<file path="config.mk">
export PLATFORM = ihp-sg13g2
export DESIGN_NAME = qam_mod_param_flat
export DESIGN_NICKNAME = d
export VERILOG_FILES = /design/src/rtl/qam_mod_pkg.sv /design/src/rtl/qam_mod_param_if.sv /design/src/rtl/qam_carrier_nco.sv /design/src/rtl/qam_mod_param.sv /design/src/flat_wrapper.sv
export SDC_FILE = /design/constraint.sdc
export NUM_CORES = 1
export LEC_CHECK = 0
export BUFFER_PORTS_ARGS = -buffer_cell sg13g2_buf_2
export CORE_AREA = 17 17 210 155
export CTS_CLUSTER_SIZE = 4
export DETAILED_ROUTE_END_ITERATION = 12
export DIE_AREA = 0 0 227 172
export GPL_TIMING_DRIVEN = 0
export PLACE_DENSITY = 0.82
export SYNTH_ARGS = -nofsm -noshare
export SYNTH_HDL_FRONTEND = slang
export SYNTH_SLANG_ARGS = --single-unit
</file>
<file path="constraint.sdc">
create_clock -name axi_clk -period 2.25 [get_ports axi_clk]
set_input_delay 0.1125 -clock axi_clk [delete_from_list [all_inputs] [get_ports axi_clk]]
set_output_delay 0.1125 -clock axi_clk [all_outputs]
set_load 0.01 [all_outputs]
</file>
<file path="src/rtl/qam_mod_pkg.sv">
// Shared types, widths and Gray level tables for the multi-mode QAM modulator.
package qam_mod_pkg;

  localparam int COS_W   = 8;
  localparam int LEVEL_W = 4;
  localparam int SUM_W   = 13;
  localparam int PROD_W  = LEVEL_W + COS_W;

  typedef enum logic [1:0] {
    MODE_QPSK  = 2'd0,
    MODE_QAM16 = 2'd1,
    MODE_QAM64 = 2'd2,
    MODE_RSVD  = 2'd3
  } mode_e;

  typedef enum logic {
    ST_IDLE = 1'b0,
    ST_RUN  = 1'b1
  } state_e;

  typedef logic signed [LEVEL_W-1:0] level_t;

  function automatic level_t qpsk_level(input logic g);
    return g ? level_t'(6) : level_t'(-6);
  endfunction

  function automatic level_t qam16_level(input logic [1:0] g);
    case (g)
      2'b00:   return level_t'(-6);
      2'b01:   return level_t'(-2);
      2'b11:   return level_t'(2);
      default: return level_t'(6);
    endcase
  endfunction

  function automatic level_t qam64_level(input logic [2:0] g);
    case (g)
      3'b000:  return level_t'(-7);
      3'b001:  return level_t'(-5);
      3'b011:  return level_t'(-3);
      3'b010:  return level_t'(-1);
      3'b110:  return level_t'(1);
      3'b111:  return level_t'(3);
      3'b101:  return level_t'(5);
      default: return level_t'(7);
    endcase
  endfunction

endpackage

</file>
<file path="src/rtl/qam_mod_param_if.sv">
// Symbol input handshake and passband sample output of the QAM modulator.
interface qam_mod_param_if #(
  parameter int LUT_AW = 8,
  parameter int DATA_W = 10
);
  logic [1:0]               mode;
  logic [LUT_AW-1:0]        carrier_inc;
  logic                     sym_valid;
  logic [5:0]               sym_data;
  logic                     sym_ready;
  logic                     out_valid;
  logic signed [DATA_W-1:0] out_data;
  logic                     err_mode;

  modport master (
    output mode, carrier_inc, sym_valid, sym_data,
    input  sym_ready, out_valid, out_data, err_mode
  );

  modport slave (
    input  mode, carrier_inc, sym_valid, sym_data,
    output sym_ready, out_valid, out_data, err_mode
  );
endinterface

</file>
<file path="src/rtl/qam_carrier_nco.sv">
// Phase accumulator with a quarter-wave cos/sin table, registered (1-cycle) read.
module qam_carrier_nco
  import qam_mod_pkg::*;
#(
  parameter int LUT_AW = 8
) (
  input  logic                    axi_clk,
  input  logic                    clear,
  input  logic                    advance,
  input  logic [LUT_AW-1:0]       inc,
  output logic signed [COS_W-1:0] cos_val,
  output logic signed [COS_W-1:0] sin_val
);

  localparam int QN    = 1 << (LUT_AW - 2);
  localparam int IDX_W = LUT_AW - 1;

  // round(127 * sin(k*pi/(2*qn))) via an integer Taylor series in Q30, so the
  // table is built at elaboration without real-valued math.
  function automatic int quarter_sine(input int k, input int qn);
    longint x, x2, term, acc;
    x    = (64'sd3373259426 * longint'(k)) / longint'(2 * qn);
    x2   = (x * x) >>> 30;
    term = x;
    acc  = x;
    for (int n = 1; n <= 7; n++) begin
      term = -((term * x2) >>> 30) / longint'((2 * n) * (2 * n + 1));
      acc  = acc + term;
    end
    return int'((acc * 127 + (64'sd1 <<< 29)) >>> 30);
  endfunction

  function automatic logic [IDX_W-1:0] fold(input logic [LUT_AW-1:0] p);
    logic [IDX_W-1:0] a;
    a = {1'b0, p[LUT_AW-3:0]};
    return p[LUT_AW-2] ? IDX_W'(QN) - a : a;
  endfunction

  logic signed [COS_W-1:0] qtab [QN+1];

  for (genvar g = 0; g <= QN; g++) begin : g_tab
    localparam int VAL = quarter_sine(g, QN);
    assign qtab[g] = COS_W'(VAL);
  end

  logic [LUT_AW-1:0]       phase;
  logic [LUT_AW-1:0]       cos_phase;
  logic [IDX_W-1:0]        sin_idx, cos_idx;
  logic signed [COS_W-1:0] sin_c, cos_c;

  // cos(p) is read as sin(p + quarter turn).
  always_comb begin
    cos_phase = phase + LUT_AW'(QN);
    sin_idx   = fold(phase);
    cos_idx   = fold(cos_phase);
    sin_c     = phase[LUT_AW-1]     ? -qtab[sin_idx] : qtab[sin_idx];
    cos_c     = cos_phase[LUT_AW-1] ? -qtab[cos_idx] : qtab[cos_idx];
  end

  always_ff @(posedge axi_clk) begin
    if (clear) begin
      phase   <= '0;
      cos_val <= '0;
      sin_val <= '0;
    end else begin
      cos_val <= cos_c;
      sin_val <= sin_c;
      if (advance) phase <= phase + inc;
    end
  end

endmodule

</file>
<file path="src/rtl/qam_mod_param.sv">
// Multi-mode QAM modulator: Gray level map, SPS-sample hold, carrier mix I*cos - Q*sin.
module qam_mod_param
  import qam_mod_pkg::*;
#(
  parameter int SPS    = 128,
  parameter int LUT_AW = 8,
  parameter int DATA_W = 10
) (
  input logic           axi_clk,
  input logic           axi_rst,
  qam_mod_param_if.slave bus
);

  localparam int CNT_W = $clog2(SPS);
  localparam logic [CNT_W-1:0] CNT_LAST = CNT_W'(SPS - 1);
  localparam int SHIFT = SUM_W - DATA_W;

  state_e           state, state_n;
  logic [CNT_W-1:0] cnt, cnt_n;
  logic             rdy, accept, run;

  mode_e             mode_q;
  logic [5:0]        sym_q;
  logic [LUT_AW-1:0] inc_q;

  assign run           = (state == ST_RUN);
  assign bus.sym_ready = rdy;

  // NOTE: every signal written here gets a default first, so no latch is inferred.
  always_comb begin
    state_n = state;
    cnt_n   = cnt;
    rdy     = 1'b0;
    case (state)
      ST_IDLE: rdy = 1'b1;
      ST_RUN: begin
        if (cnt == CNT_LAST) begin
          rdy     = 1'b1;
          state_n = ST_IDLE;
          cnt_n   = '0;
        end else begin
          cnt_n = cnt + CNT_W'(1);
        end
      end
      default: state_n = ST_IDLE;
    endcase
    if (axi_rst) rdy = 1'b0;
    accept = bus.sym_valid && rdy;
    if (accept) begin
      state_n = ST_RUN;
      cnt_n   = '0;
    end
  end

  // NOTE: sequential state uses <= so every register samples pre-edge values.
  always_ff @(posedge axi_clk) begin
    if (axi_rst) begin
      state <= ST_IDLE;
      cnt   <= '0;
    end else begin
      state <= state_n;
      cnt   <= cnt_n;
    end
  end

  always_ff @(posedge axi_clk) begin
    if (axi_rst) begin
      mode_q <= MODE_QPSK;
      sym_q  <= '0;
      inc_q  <= '0;
    end else if (accept) begin
      mode_q <= mode_e'(bus.mode);
      sym_q  <= bus.sym_data;
      inc_q  <= bus.carrier_inc;
    end
  end

  level_t lvl_i, lvl_q;

  // Upper half of the used bits drives I, lower half drives Q; reserved mode is silent.
  always_comb begin
    lvl_i = '0;
    lvl_q = '0;
    case (mode_q)
      MODE_QPSK: begin
        lvl_i = qpsk_level(sym_q[1]);
        lvl_q = qpsk_level(sym_q[0]);
      end
      MODE_QAM16: begin
        lvl_i = qam16_level(sym_q[3:2]);
        lvl_q = qam16_level(sym_q[1:0]);
      end
      MODE_QAM64: begin
        lvl_i = qam64_level(sym_q[5:3]);
        lvl_q = qam64_level(sym_q[2:0]);
      end
      default: ;
    endcase
  end

  logic signed [COS_W-1:0] cos_s1, sin_s1;

  qam_carrier_nco #(.LUT_AW(LUT_AW)) u_nco (
    .axi_clk (axi_clk),
    .clear   (axi_rst),
    .advance (run),
    .inc     (inc_q),
    .cos_val (cos_s1),
    .sin_val (sin_s1)
  );

  logic                     s1_valid, s2_valid, s3_valid, err_q;
  level_t                   lvl_i_s1, lvl_q_s1;
  logic signed [PROD_W-1:0] prod_i, prod_q;
  logic signed [SUM_W-1:0]  diff;
  logic signed [DATA_W-1:0] out_q;

  assign diff = SUM_W'(prod_i) - SUM_W'(prod_q);

  always_ff @(posedge axi_clk) begin
    if (axi_rst) begin
      s1_valid <= 1'b0;
      s2_valid <= 1'b0;
      s3_valid <= 1'b0;
      err_q    <= 1'b0;
      lvl_i_s1 <= '0;
      lvl_q_s1 <= '0;
      prod_i   <= '0;
      prod_q   <= '0;
      out_q    <= '0;
    end else begin
      s1_valid <= run;
      lvl_i_s1 <= lvl_i;
      lvl_q_s1 <= lvl_q;
      err_q    <= run && (cnt == '0) && (mode_q == MODE_RSVD);
      s2_valid <= s1_valid;
      prod_i   <= PROD_W'(lvl_i_s1) * PROD_W'(cos_s1);
      prod_q   <= PROD_W'(lvl_q_s1) * PROD_W'(sin_s1);
      s3_valid <= s2_valid;
      out_q    <= s2_valid ? DATA_W'(diff >>> SHIFT) : '0;
    end
  end

  assign bus.out_valid = s3_valid;
  assign bus.out_data  = out_q;
  assign bus.err_mode  = err_q;

endmodule

</file>
<file path="src/flat_wrapper.sv">
// flat-port wrapper written by rule: the top's interface ports become plain ports
module qam_mod_param_flat import qam_mod_pkg::*;
#(
  parameter int SPS    = 128,
  parameter int LUT_AW = 8,
  parameter int DATA_W = 10
)
  (axi_clk, axi_rst, bus_mode, bus_carrier_inc, bus_sym_valid, bus_sym_data, bus_sym_ready, bus_out_valid, bus_out_data, bus_err_mode);
  qam_mod_param_if #(.LUT_AW(LUT_AW), .DATA_W(DATA_W)) bus_i ();
  input logic axi_clk;
  input logic axi_rst;
  input wire logic [$bits(bus_i.mode)-1:0] bus_mode;
  input wire logic [$bits(bus_i.carrier_inc)-1:0] bus_carrier_inc;
  input wire logic [$bits(bus_i.sym_valid)-1:0] bus_sym_valid;
  input wire logic [$bits(bus_i.sym_data)-1:0] bus_sym_data;
  output wire logic [$bits(bus_i.sym_ready)-1:0] bus_sym_ready;
  output wire logic [$bits(bus_i.out_valid)-1:0] bus_out_valid;
  output wire logic [$bits(bus_i.out_data)-1:0] bus_out_data;
  output wire logic [$bits(bus_i.err_mode)-1:0] bus_err_mode;
  assign bus_i.mode = bus_mode;
  assign bus_i.carrier_inc = bus_carrier_inc;
  assign bus_i.sym_valid = bus_sym_valid;
  assign bus_i.sym_data = bus_sym_data;
  assign bus_sym_ready = bus_i.sym_ready;
  assign bus_out_valid = bus_i.out_valid;
  assign bus_out_data = bus_i.out_data;
  assign bus_err_mode = bus_i.err_mode;
  qam_mod_param #(.SPS(SPS), .LUT_AW(LUT_AW), .DATA_W(DATA_W)) u_core (.axi_clk(axi_clk), .axi_rst(axi_rst), .bus(bus_i));
endmodule
</file>
After elaboration in Yosys (flattened, before gate mapping). Memory sizes are Yosys's and may differ from the RTL's. Index checks and enable logic that the tools add are counted.

Memories kept: 2. Logic and storage cells: 89. Input bits: 19. Bits in registers: 94. ROM bits: 2048. Output and inout bits: 13.

Memory list: (name not given) (words 128, bits a word 8, read ports 1, clocked after Yosys merged registers in 0, write ports 0, line qam_carrier_nco.sv:56) `sin_c = phase[LUT_AW-1] ? -qtab[sin_idx] : qtab[sin_idx];`; (name not given) (words 128, bits a word 8, read ports 1, clocked after Yosys merged registers in 0, write ports 0, line qam_carrier_nco.sv:57) `cos_c = cos_phase[LUT_AW-1] ? -qtab[cos_idx] : qtab[cos_idx];`.

Bitwise gates (word level): 4. Add/sub/neg operators: 8. Eq/ne operators: 20. $lt $le $gt $ge: 2. Reductions and logical operators: 11. Multiplexer cells: 23. $mul: 2.

Operators with widths (number): $pmux 4 s7 (2); $mux 8 (6); $pmux 4 s3 (4); $mul 4x8->12 (2); $mux 7 (3); $eq 3x3->1 const B (6); $ge 8x8->1 const B (2); $neg 8->8 (2); $not 7->8 (2); $sub 7x6->7 const A (2); $sub 12x12->13 (1); $eq 3x2->1 const B (4); $add 8x7->8 const B (1); $add 8x8->8 (1); $eq 2x2->1 const B (4); $mux 4 (2); $add 7x1->7 const B (1); $eq 7x7->1 const B (1); $logic_not 7->1 (1); $eq 2x1->1 const B (3); $eq 3x1->1 const B (2); $logic_not 2->1 (3); $logic_not 3->1 (2); $mux 1 (5); 4 further kinds (8).

Logic depth before layout (Yosys ltp). Gate-level depths: netlist of the first run.

Depth after elaboration: 9. Mapped depth: 14.

By module. From an unflattened synthesis of the first run, not the netlist that was laid out.

Cell total of the unflattened synthesis: 1332. Area, all modules: 17282.5 sq um.

By module, submodules not included: qam_mod_param (area each 10951.0 sq um, cells each 801, times used 1); qam_carrier_nco (area each 6331.5 sq um, cells each 531, times used 1).

Worst setup path after synthesis of the first run. OpenSTA, ideal clock, no wires.

Path kind: flip-flop to flip-flop. From: register u_core.u_nco.sin_val[2]. To: register u_core.prod_q[10]. Setup slack: 423 ps. Data arrival time: 1705 ps. Library setup time: 122 ps. Data required time: 2128 ps. Path buffers: 1. Stages on the path, launching flop included: 12. Cells stage by stage: dfrbpq_1 -> buf_8 -> nand2b_2 -> a21o_1 -> a221oi_1 -> xor2_1 -> xor2_1 -> nand4_1 -> a22oi_1 -> nor3_1 -> o21ai_1 -> mux2_1.

Cells in the longest elaborated chain, start to end: 1.

RTL lines: start, declared (line qam_carrier_nco.sv:12) `output logic signed [COS_W-1:0] sin_val`; start signal, assigned (line qam_carrier_nco.sv:67) `sin_val <= sin_c;`; $mul 4x8->12 (line qam_mod_param.sv:138) `prod_q <= PROD_W'(lvl_q_s1) * PROD_W'(sin_s1);`; end signal, assigned (line qam_mod_param.sv:138); end, declared (line qam_mod_param.sv:114) `logic signed [PROD_W-1:0] prod_i, prod_q;`.

No other way between the ends. A chain may end at the register's enable or synchronous reset.

Worst setup path in the final report of the first run.
From: register u_core.u_nco.cos_val[1]. To: register u_core.prod_i[5].

Cells in the longest elaborated chain, start to end: 1.

RTL lines: start, declared (line qam_carrier_nco.sv:11) `output logic signed [COS_W-1:0] cos_val,`; start signal, assigned (line qam_carrier_nco.sv:66) `cos_val <= cos_c;`; $mul 4x8->12 (line qam_mod_param.sv:137) `prod_i <= PROD_W'(lvl_i_s1) * PROD_W'(cos_s1);`; end signal, assigned (line qam_mod_param.sv:137); end, declared (line qam_mod_param.sv:114).

No other way between the ends.

==> key figures, run 1 <==
Run status
  – Status: finished, violations left
  – Failing checks: max-fanout violations

STA
  – Final Hold Fails: 0
  – Skew final: 0.006443 ns
  – Final Setup Violations: 0
  – Slew Viols, Final: 0
  – Slew margin rel.: 0.8540
  – Period minus WS final: 2.194 ns
  – Slew @ Worst Pin: 0.3662 ns
  – Max-fanout violation count: 1
  – Fmax: 455.8 MHz
  – Tcrit/Tclk final: 0.9750
  – Hold WS: 0.02957 ns
  – Worst setup margin: 0.05618 ns

Global route
  – Initial antenna violation count: 0
  – Vias in the first global route: 10,120
  – Largest net degree at the start of global routing: 17
  – Total gr overflow: 0
  – Global-route wire length before repair: 64.98 mm
  – GRT Total Usage: 0.1428

Layout
  – Number of fill cells: 1,178
  – Antenna cells: 0
  – Nets: 1,637
  – Final Non-Filler Cells: 1,619
  – Design area: 0.02008 mm²
  – Most common library cell in the layout ignoring fill and taps: o21ai_1
  – Share of cells above drive strength 1: 0.1112
  – P&R area growth vs syn: 20.76%
  – Most frequent cells in the layout: o21ai_1, buf_1, nor2_1

Placement
  – Routability cong.: 0.6083
  – Placement Setup Slack: -0.3860 ns
  – Cell count after placement: 1,547
  – PortBufs: 31
  – Placed cell area: 0.01821 mm²
  – Hpwl dp: 31.78 mm

Worst setup path
  – Highest cell delay on the worst timing path: 0.17 ns
  – Worst Setup End Kind: register
  – Slowest-stage cell, CP: dfrbpq_1
  – CP Cell Sequence: buf_2, buf_2, nand3_1, xnor2_1, o21ai_1, a221oi_1, buf_2, buf_2, buf_1, buf_1, buf_1, or3_1, o21ai_1, a21oi_1, o21ai_1, nor2b_1, mux2_1
  – WP data required: 2.43 ns
  – Family with the most delay on the worst path: buffers and inverters
  – Max FO, Critical Path: 8
  – Startpoint Class: register
  – CP Buf/Inv Count: 7
  – Most used cell, CP: buf_2
  – Critical Path AT: 2.38 ns
  – Worst Path Class, Setup: reg -> reg

Clock network
  – Root buffer cell: buf_8
  – CTS Buf Count: 17
  – Sink Count: 93
  – CTS tree: built
  – Worst skew pair latency: 0.30 ns
  – Longest Clk Path Bufs: 2
  – Reg clk slew, reported paths: 0.03 ns
  – H-tree depth: 4

Route
  – Wire length on Metal2: 18.38 mm
  – Vias per Instance: 6.508
  – Remaining antenna violation count after routing: 0
  – Detailed Route WL: 42.41 mm
  – Routed vias: 10,540
  – DRC: 0
  – DRT Pass-1 Iters: 5
  – Metal4 WL: 3.272 mm
  – DR WL Metal3: 19.24 mm
  – Routed len/inst: 26.20 µm
  – DRT iter0 DRCs: 1,157

Synth
  – Post-Syn Instances: 1,337
  – Syn avg cell area: 12.44 µm²
  – #FFs+latches synth: 93
  – Yosys Warn Count: 1
  – Synth Flop Type: dfrbpq_1
  – Synth cell types: 34
  – Sequential-to-total area share from yosys stat: 0.2740
  – Mapped Area: 0.01663 mm²

Power and ir drop
  – Peak supply drop: 0.004945 V
  – Leakage: 514.8 nW
  – Pwr Density: 281.2 mW/mm²
  – Total power: 5.648 mW

Die
  – Core ar.: 0.02619 mm²
  – Width of the die: 227 µm
  – I/O pin cnt: 32
  – Starting Density: 0.6349
  – Tap cells: 0
  – Row cnt: 36
  – Die area: 0.03904 mm²
  – Die H: 172 µm

Flow run
  – Maxcap violations: 0

Min path
  – Class of the worst hold path: in -> reg
## power breakdown
group          switching [mW]  total, mW  internal, mW
sequential             0.0667       2.49          2.42
combinational           0.889       1.57         0.684
clock                   0.517       1.59          1.07
## synthesized netlist by cell type (all sizes together) (30+ instances only)
master / number / area, µm²
o21ai: 145 / 1315
nor2: 144 / 1045
nand2: 139 / 1012
buf: 119 / 1089
a21oi: 111 / 1012
dfrbpq: 93 / 4556
xnor2: 91 / 1321
nand2b: 50 / 459.0
inv: 49 / 266.7
a22oi: 40 / 433.9
and2: 38 / 344.7
nand3: 38 / 344.7
nor2b: 38 / 344.7
a221oi: 37 / 537.1
xor2: 36 / 522.5
nor3: 33 / 299.4
a21o: 30 / 381.0
## metrics by stage
stage	setup TNS (ns)	util
finish	0	0.7668
global route	-0.2562	0.7668
CTS	0	0.7436
detailed placement	-3.031	0.6953
global placement	0	0.6712
floorplan	0	-
## worst register-to-register path, stage by stage (launching register included)
cell      delay (ns)
dfrbpq_1        0.17
buf_2           0.07
buf_2           0.12
nand3_1         0.14
xnor2_1         0.13
o21ai_1         0.16
a221oi_1        0.14
buf_2           0.13
buf_2           0.08
buf_1           0.07
buf_1           0.07
buf_1           0.07
or3_1           0.17
o21ai_1         0.10
a21oi_1         0.08
o21ai_1         0.10
nor2b_1         0.13
mux2_1          0.17
## layer usage
| layer | up-vias | track usage | part of all wire |
|---|---|---|---|
| Metal5 | - | 0.01325 | 0.036 |
| Metal4 | 114 | 0.01132 | 0.077 |
| Metal3 | 718 | 0.2404 | 0.45 |
| Metal2 | 4589 | 0.3140 | 0.43 |
| Metal1 | 5115 | - | - |
## kinds of logic (layout without fill, tap and decap cells)
kind of cell           count (synthesis)  after routing  synth area share
flip-flops                            93             93            0.2740
AO/OA/AOI/OAI                        363            363            0.2213
XOR/XNOR                             127            127            0.1109
multiplexers                          21             21           0.02291
AND/OR/NAND/NOR                      564            564            0.2890
buffers and inverters                168            358           0.08150
other                                  1             93         0.0004364
## path summary, 6_finish.rpt
path,startpoint,end,slack [ns],depth (start not counted)
setup / recovery,u_core.u_nco.cos_val[1]$_SDFF_PP0_,u_core.prod_i[5]$_SDFF_PP0_,0.06,17
hold / removal,bus_sym_data[3],u_core.sym_q[3]$_SDFFE_PP0P_,0.03,2
setup reg to reg,u_core.u_nco.cos_val[1]$_SDFF_PP0_,u_core.prod_i[5]$_SDFF_PP0_,0.06,17
hold reg to reg,u_core.s1_valid$_SDFF_PP0_,u_core.s2_valid$_SDFF_PP0_,0.27,1
## registers in the layout (all words and copies together), names as in the netlist
register / cells
u_core.prod_i: 12
u_core.inc_q: 8
u_core.lvl_q_s1: 4
u_core.run: 1
u_core.bus.out_valid: 1
u_core.u_nco.cos_val: 8
u_core.u_nco.phase: 8
u_core.bus.out_data: 10
u_core.s2_valid: 1
u_core.lvl_i_s1: 3
u_core.u_nco.sin_val: 8
u_core.bus.err_mode: 1
u_core.cnt: 7
u_core.s1_valid: 1
u_core.prod_q: 12
u_core.sym_q: 6
u_core.mode_q: 2
## cell type report
cell class / count / area, µm² / share of cell area
Tie cell: 93 / 675.0 / 0.03361
Buffer: 115 / 1138 / 0.05664
Timing Repair Buffer: 174 / 1836 / 0.09143
Inverter: 49 / 270.3 / 0.01346
Multi-Input combinational cell: 1075 / 10840 / 0.5395
Sequential cell: 93 / 4563 / 0.2272
Clock inverter: 3 / 16.33 / 0.0008131
Clock buffer: 17 / 749.3 / 0.03731
## what timing repair did
| action | in CTS | in global routing |
|---|---|---|
| endpoints found under the hold margin | 14 | 2 |
| endpoints found under the setup margin | 19 | 19 |
| hold buffers | 14 | 2 |
| resized for setup | 47 | 85 |
| setup buffers | 16 | 25 |
| pin swaps | 10 | 28 |
(Power assumes the default switching activity.)
==> run 2: changes to the inputs <==
--- a/config.mk
+++ b/config.mk
@@ -6,12 +6,12 @@
 export NUM_CORES = 1
 export LEC_CHECK = 0
 export BUFFER_PORTS_ARGS = -buffer_cell sg13g2_buf_2
-export CORE_AREA = 17 17 210 155
+export CORE_AREA = 18 18 215 160
 export CTS_CLUSTER_SIZE = 4
 export DETAILED_ROUTE_END_ITERATION = 12
-export DIE_AREA = 0 0 227 172
+export DIE_AREA = 0 0 233 178
 export GPL_TIMING_DRIVEN = 0
-export PLACE_DENSITY = 0.82
+export PLACE_DENSITY = 0.79
 export SYNTH_ARGS = -nofsm -noshare
 export SYNTH_HDL_FRONTEND = slang
 export SYNTH_SLANG_ARGS = --single-unit
==> run 2 against run 1 <==
  * The flow still finishes with violations (max-fanout violations)
  * Setup slack got worse by 0.017 ns
  * Total power rose by 0.21%
  * Final area rose by 0.47%
  * Largest power group unchanged
==> key figures, run 2 (synthesis results as in run 1) <==
Layout
  – Most common library cell in the layout ignoring fill and taps: buf_1
  – Final Non-Filler Cells: 1,633
  – Share of cells above drive strength 1: 0.1096
  – P&R area growth vs syn: 21.33%
  – Antenna cells: 0
  – Most frequent cells in the layout: buf_1, o21ai_1, nor2_1
  – Nets: 1,651

Route
  – DRT iter0 DRCs: 1,199
  – Remaining antenna violation count after routing: 0
  – Routed len/inst: 26.43 µm
  – Detailed Route WL: 43.15 mm
  – Vias per Instance: 6.556
  – DRC: 0
  – DRT Pass-1 Iters: 5
  – Routed vias: 10,710

STA
  – Tcrit/Tclk final: 0.9826
  – Max-fanout violation count: 1
  – Fmax: 452.3 MHz
  – Skew final: 0.01208 ns
  – Hold WS: 0.03754 ns
  – Slew @ Worst Pin: 0.4012 ns
  – Slew margin rel.: 0.8400
  – Period minus WS final: 2.211 ns
  – Slew Viols, Final: 0
  – Final Setup Violations: 0
  – Final Hold Fails: 0

Clock network
  – CTS tree: built
  – Reg clk slew, reported paths: 0.03 ns
  – Longest Clk Path Bufs: 2
  – Sink Count: 93
  – Worst skew pair latency: 0.30 ns
  – CTS Buf Count: 17
  – H-tree depth: 4
  – Root buffer cell: buf_8

Global route
  – Vias in the first global route: 10,240
  – Metal3 usage: 0.2266
  – GRT Total Usage: 0.1353
  – Largest net degree at the start of global routing: 17
  – Global-route wire length before repair: 66.23 mm
  – Global route hottest layer: Metal2
  – Total gr overflow: 0
  – Metal4 Resource Use GR: 0.008641
  – Initial antenna violation count: 0
  – Metal2 Track Usage GR: 0.3011

Die
  – Tap cells: 0
  – Width of the die: 233 µm
  – Starting Density: 0.6057
  – I/O pin cnt: 32
  – Core ar.: 0.02746 mm²
  – Row cnt: 37
  – Die H: 178 µm
  – Die area: 0.04147 mm²

Min path
  – Hold Path Stages: 2
  – Class of the worst hold path: in -> reg

Placement
  – Cell count after placement: 1,547
  – Hpwl dp: 32.22 mm
  – PortBufs: 31
  – Routability cong.: 0.6262

Worst setup path
  – Worst Path Class, Setup: reg -> reg
  – Critical Path AT: 2.38 ns
  – Worst Setup End Kind: register
  – Worst R2R Path Depth: 13
  – WP data required: 2.42 ns
  – Startpoint Class: register
  – Max FO, Critical Path: 8

Run status
  – Failing checks: max-fanout violations
  – Status: finished, violations left

Power and ir drop
  – Leakage: 592.5 nW
  – Pwr Density: 280.5 mW/mm²
  – Peak supply drop: 0.01094 V

Flow run
  – Maxcap violations: 0
-- run 2: cell types whose count changed in the layout (fill, tap and decap cells not counted), moves of 2 or more --
cell,delta
buf_1,+17
buf_8,-3
buf_4,-2
inv_1,+2
inv_2,-2
nand2_1,+2
nand2_2,-2
nor2b_1,-2
nor2b_2,+2
-- run 2: what timing repair did --
| action | CTS | global route |
|---|---|---|
| pin swaps | 12 | 31 |
| hold endpoints to repair | 15 | 1 |
| setup buffers | 22 | 33 |
| gates resized for setup | 48 | 79 |
| endpoints found under the setup margin | 18 | 21 |
| hold buffers | 15 | 1 |
-- run 2: final cells by class --
class                   instances  area, µm²
plain buffers                 114       1127
clock buffers                  17      749.3
clock inverters                 3      16.33
fillers                      1272       7279
inverters                      49      266.7
multi-input cells            1075      10850
flip-flops and latches         93       4565
tie cells                      93      675.0
repair buffers                189       1925
-- run 2: worst max-delay path: stages (launching register included) --
cell      delay (ns)
dfrbpq_2        0.21
buf_1           0.11
buf_1           0.12
buf_1           0.19
nor2b_2         0.25
nand2b_1        0.13
a22oi_1         0.08
a22oi_1         0.14
a21oi_1         0.12
a221oi_1        0.25
a21oi_2         0.16
nor3_1          0.15
xnor2_1         0.12
nor2_1          0.05
-- run 2: final timing paths --
kind,startpoint,end,slack (ns)
max,u_core.u_nco.phase[3]$_SDFFE_PP0P_,u_core.u_nco.cos_val[5]$_SDFF_PP0_,0.04
min,bus_carrier_inc[5],u_core.inc_q[5]$_SDFFE_PP0P_,0.04
max reg2reg,u_core.u_nco.phase[3]$_SDFFE_PP0P_,u_core.u_nco.cos_val[5]$_SDFF_PP0_,0.04
min reg2reg,u_core.s1_valid$_SDFF_PP0_,u_core.s2_valid$_SDFF_PP0_,0.26
-- run 2: power breakdown --
part / internal, mW / switching [mW]
Clock: 1.07 / 0.511
Sequential: 2.42 / 0.0691
Combinational: 0.690 / 0.899
-- run 2: per-stage QoR --
stage	cell area, µm²	power (mW)	worst slack, ns	setup TNS (ns)	utilization
global route	20180	5.897	-0.07717	-0.2635	0.7349
CTS	19560	5.553	0.005294	0	0.7125
floorplan	17300	3.554	0.4235	0	-
finish	20180	5.660	0.03920	0	0.7349
global placement	17580	3.811	-0.006918	-0.006918	0.6403
detailed placement	18210	3.893	-0.3886	-3.039	0.6633
-- run 2: per-layer routing --
metal,part of all wire,wire length [µm]
Metal4,0.087,3749
Metal3,0.45,19360
Metal5,0.036,1539
Metal2,0.43,18510
==> run 3: changes to the inputs <==
--- a/config.mk
+++ b/config.mk
@@ -6,12 +6,13 @@
 export NUM_CORES = 1
 export LEC_CHECK = 0
 export BUFFER_PORTS_ARGS = -buffer_cell sg13g2_buf_2
-export CORE_AREA = 18 18 215 160
+export CORE_AREA = 24 24 221 166
 export CTS_CLUSTER_SIZE = 4
 export DETAILED_ROUTE_END_ITERATION = 12
-export DIE_AREA = 0 0 233 178
+export DIE_AREA = 0 0 245 190
 export GPL_TIMING_DRIVEN = 0
 export PLACE_DENSITY = 0.79
 export SYNTH_ARGS = -nofsm -noshare
 export SYNTH_HDL_FRONTEND = slang
 export SYNTH_SLANG_ARGS = --single-unit
+export TNS_END_PERCENT = 1
==> run 3 against run 2 <==
  * Largest cell class unchanged
  * The run ends with max-fanout violations, negative setup slack unresolved
  * Count of clock-buffer cells in the layout is the same
  * Final cell count fell by 0.92%
  * Critical endpoint is now u_core.u_nco.sin_val[5]$_SDFF_PP0_
  * Global-route usage shrank 1.7 points
==> key figures, run 3 (synthesis results as in run 1) <==
Flow run
  – Maxcap violations: 0

Die
  – I/O pin cnt: 32
  – Die area: 0.04655 mm²
  – Tap cells: 0
  – Core ar.: 0.02678 mm²
  – Row cnt: 36
  – Die H: 190 µm
  – Starting Density: 0.6210
  – Width of the die: 245 µm

Placement
  – Routability cong.: 0.5819
  – PortBufs: 31
  – Placement Setup Slack: -0.4641 ns
  – Hpwl dp: 32.75 mm

Route
  – Routed len/inst: 26.48 µm
  – Wire length on Metal2: 18.45 mm
  – DRT Pass-1 Iters: 5
  – DR WL Metal3: 19.28 mm
  – Detailed Route WL: 42.84 mm
  – Vias per Instance: 6.512
  – Metal4 WL: 3.528 mm
  – Routed vias: 10,540
  – DRT iter0 DRCs: 1,025
  – Remaining antenna violation count after routing: 0
  – DRC: 0

Worst setup path
  – Critical Path AT: 2.42 ns
  – Worst Path Class, Setup: reg -> reg
  – WP data required: 2.41 ns
  – Startpoint Class: register
  – Worst Setup End Kind: register
  – Max FO, Critical Path: 8

Layout
  – Nets: 1,636
  – P&R area growth vs syn: 20.22%
  – Number of fill cells: 1,265
  – Share of cells above drive strength 1: 0.1051
  – Antenna cells: 0
  – Most frequent cells in the layout: o21ai_1, buf_1, nor2_1
  – Most common library cell in the layout ignoring fill and taps: o21ai_1

Clock network
  – CTS Buf Count: 17
  – Sink Count: 93
  – Reg clk slew, reported paths: 0.03 ns
  – Longest Clk Path Bufs: 2
  – Root buffer cell: buf_8
  – H-tree depth: 4
  – CTS tree: built
  – Worst skew pair latency: 0.30 ns

Power and ir drop
  – Leakage: 549.7 nW
  – Total power: 5.649 mW
  – Pwr Density: 282.5 mW/mm²
  – Peak supply drop: 0.005628 V

STA
  – Slew @ Worst Pin: 0.3966 ns
  – Worst setup margin: -0.007380 ns
  – Tcrit/Tclk final: 1.003
  – Period minus WS final: 2.257 ns
  – Skew final: 0.006740 ns
  – Slew Viols, Final: 0
  – Fmax: 443.0 MHz
  – Max-fanout violation count: 1
  – Slew margin rel.: 0.8418
  – Final Hold Fails: 0
  – RSZ-0062 raised after global routing: yes
  – Final Setup Violations: 1

Run status
  – Failing checks: max-fanout violations, negative setup slack
  – Status: finished, violations left

Global route
  – Initial antenna violation count: 0
  – Global-route wire length before repair: 65.80 mm
  – GRT Total Usage: 0.1181
  – Total gr overflow: 0
  – Largest net degree at the start of global routing: 17
  – Vias in the first global route: 10,010

Min path
  – Class of the worst hold path: in -> reg
-- run 3: worst paths after layout --
path | startpoint | endpoint | slack (ns) | depth (start not counted)
setup / recovery | u_core.u_nco.phase[2]$_SDFFE_PP0P_ | u_core.u_nco.sin_val[5]$_SDFF_PP0_ | -0.007 | 14
hold / removal | axi_rst | u_core.bus.out_valid$_SDFF_PP0_ | 0.12 | 4
setup reg to reg | u_core.u_nco.phase[2]$_SDFFE_PP0P_ | u_core.u_nco.sin_val[5]$_SDFF_PP0_ | -0.007 | 14
hold reg to reg | u_core.s1_valid$_SDFF_PP0_ | u_core.s2_valid$_SDFF_PP0_ | 0.26 | 1
-- run 3: per-stage QoR --
step | cell area (µm²) | hold WS [ns] | utilization | TNS (ns) | std cells
2_1_floorplan | 17300 | 0.2158 | - | 0 | 1429
3_3_place_gp | 17580 | 0.2544 | 0.6564 | 0 | 1460
3_5_place_dp | 18210 | 0.2586 | 0.6800 | -3.558 | 1547
4_1_cts | 19540 | 0.1233 | 0.7297 | -0.01887 | 1601
5_1_grt | 19990 | 0.1399 | 0.7465 | -0.2621 | 1618
6_report | 19990 | 0.1245 | 0.7465 | -0.007380 | 1618
-- run 3: cell type report --
| class | instances | area [µm²] | area share |
|---|---|---|---|
| Buffer | 116 | 1156 | 0.05781 |
| Clock buffer | 17 | 749.3 | 0.03748 |
| Clock inverter | 3 | 16.33 | 0.0008168 |
| Inverter | 49 | 266.7 | 0.01334 |
| Multi-Input combinational cell | 1075 | 10830 | 0.5415 |
| Sequential cell | 93 | 4563 | 0.2282 |
| Tie cell | 93 | 675.0 | 0.03376 |
| Timing Repair Buffer | 172 | 1740 | 0.08703 |
-- run 3: routing by layer --
layer	GRT usage	vias up	share of wire
Metal1	-	5113	-
Metal5	0.01111	-	0.037
Metal2	0.2604	4606	0.43
Metal4	0.007985	114	0.082
Metal3	0.1989	704	0.45
-- run 3: worst max-delay path: stages, from the launching register on --
cell and delay [ns]:
dfrbpq_1 0.17, buf_2 0.10, buf_2 0.14, buf_1 0.11, buf_4 0.12, buf_1 0.11, buf_2 0.15, buf_1 0.11
buf_2 0.15, o21ai_1 0.21, a21o_1 0.18, nand3_1 0.12, o21ai_1 0.21, a21oi_1 0.11, nand2b_1 0.13
-- run 3: power by group --
group | internal (mW) | switching, mW
Clock | 1.07 | 0.515
Sequential | 2.42 | 0.0691
Combinational | 0.682 | 0.891
Total | 4.17 | 1.48
-- run 3: repair_timing --
item | CTS | global route
setup buffers | 18 | 19
hold endpoints to repair | 17 | 0
endpoints found under the setup margin | 21 | 21
hold buffers | 17 | 0
resized for setup | 47 | 66
pin swaps | 15 | 34
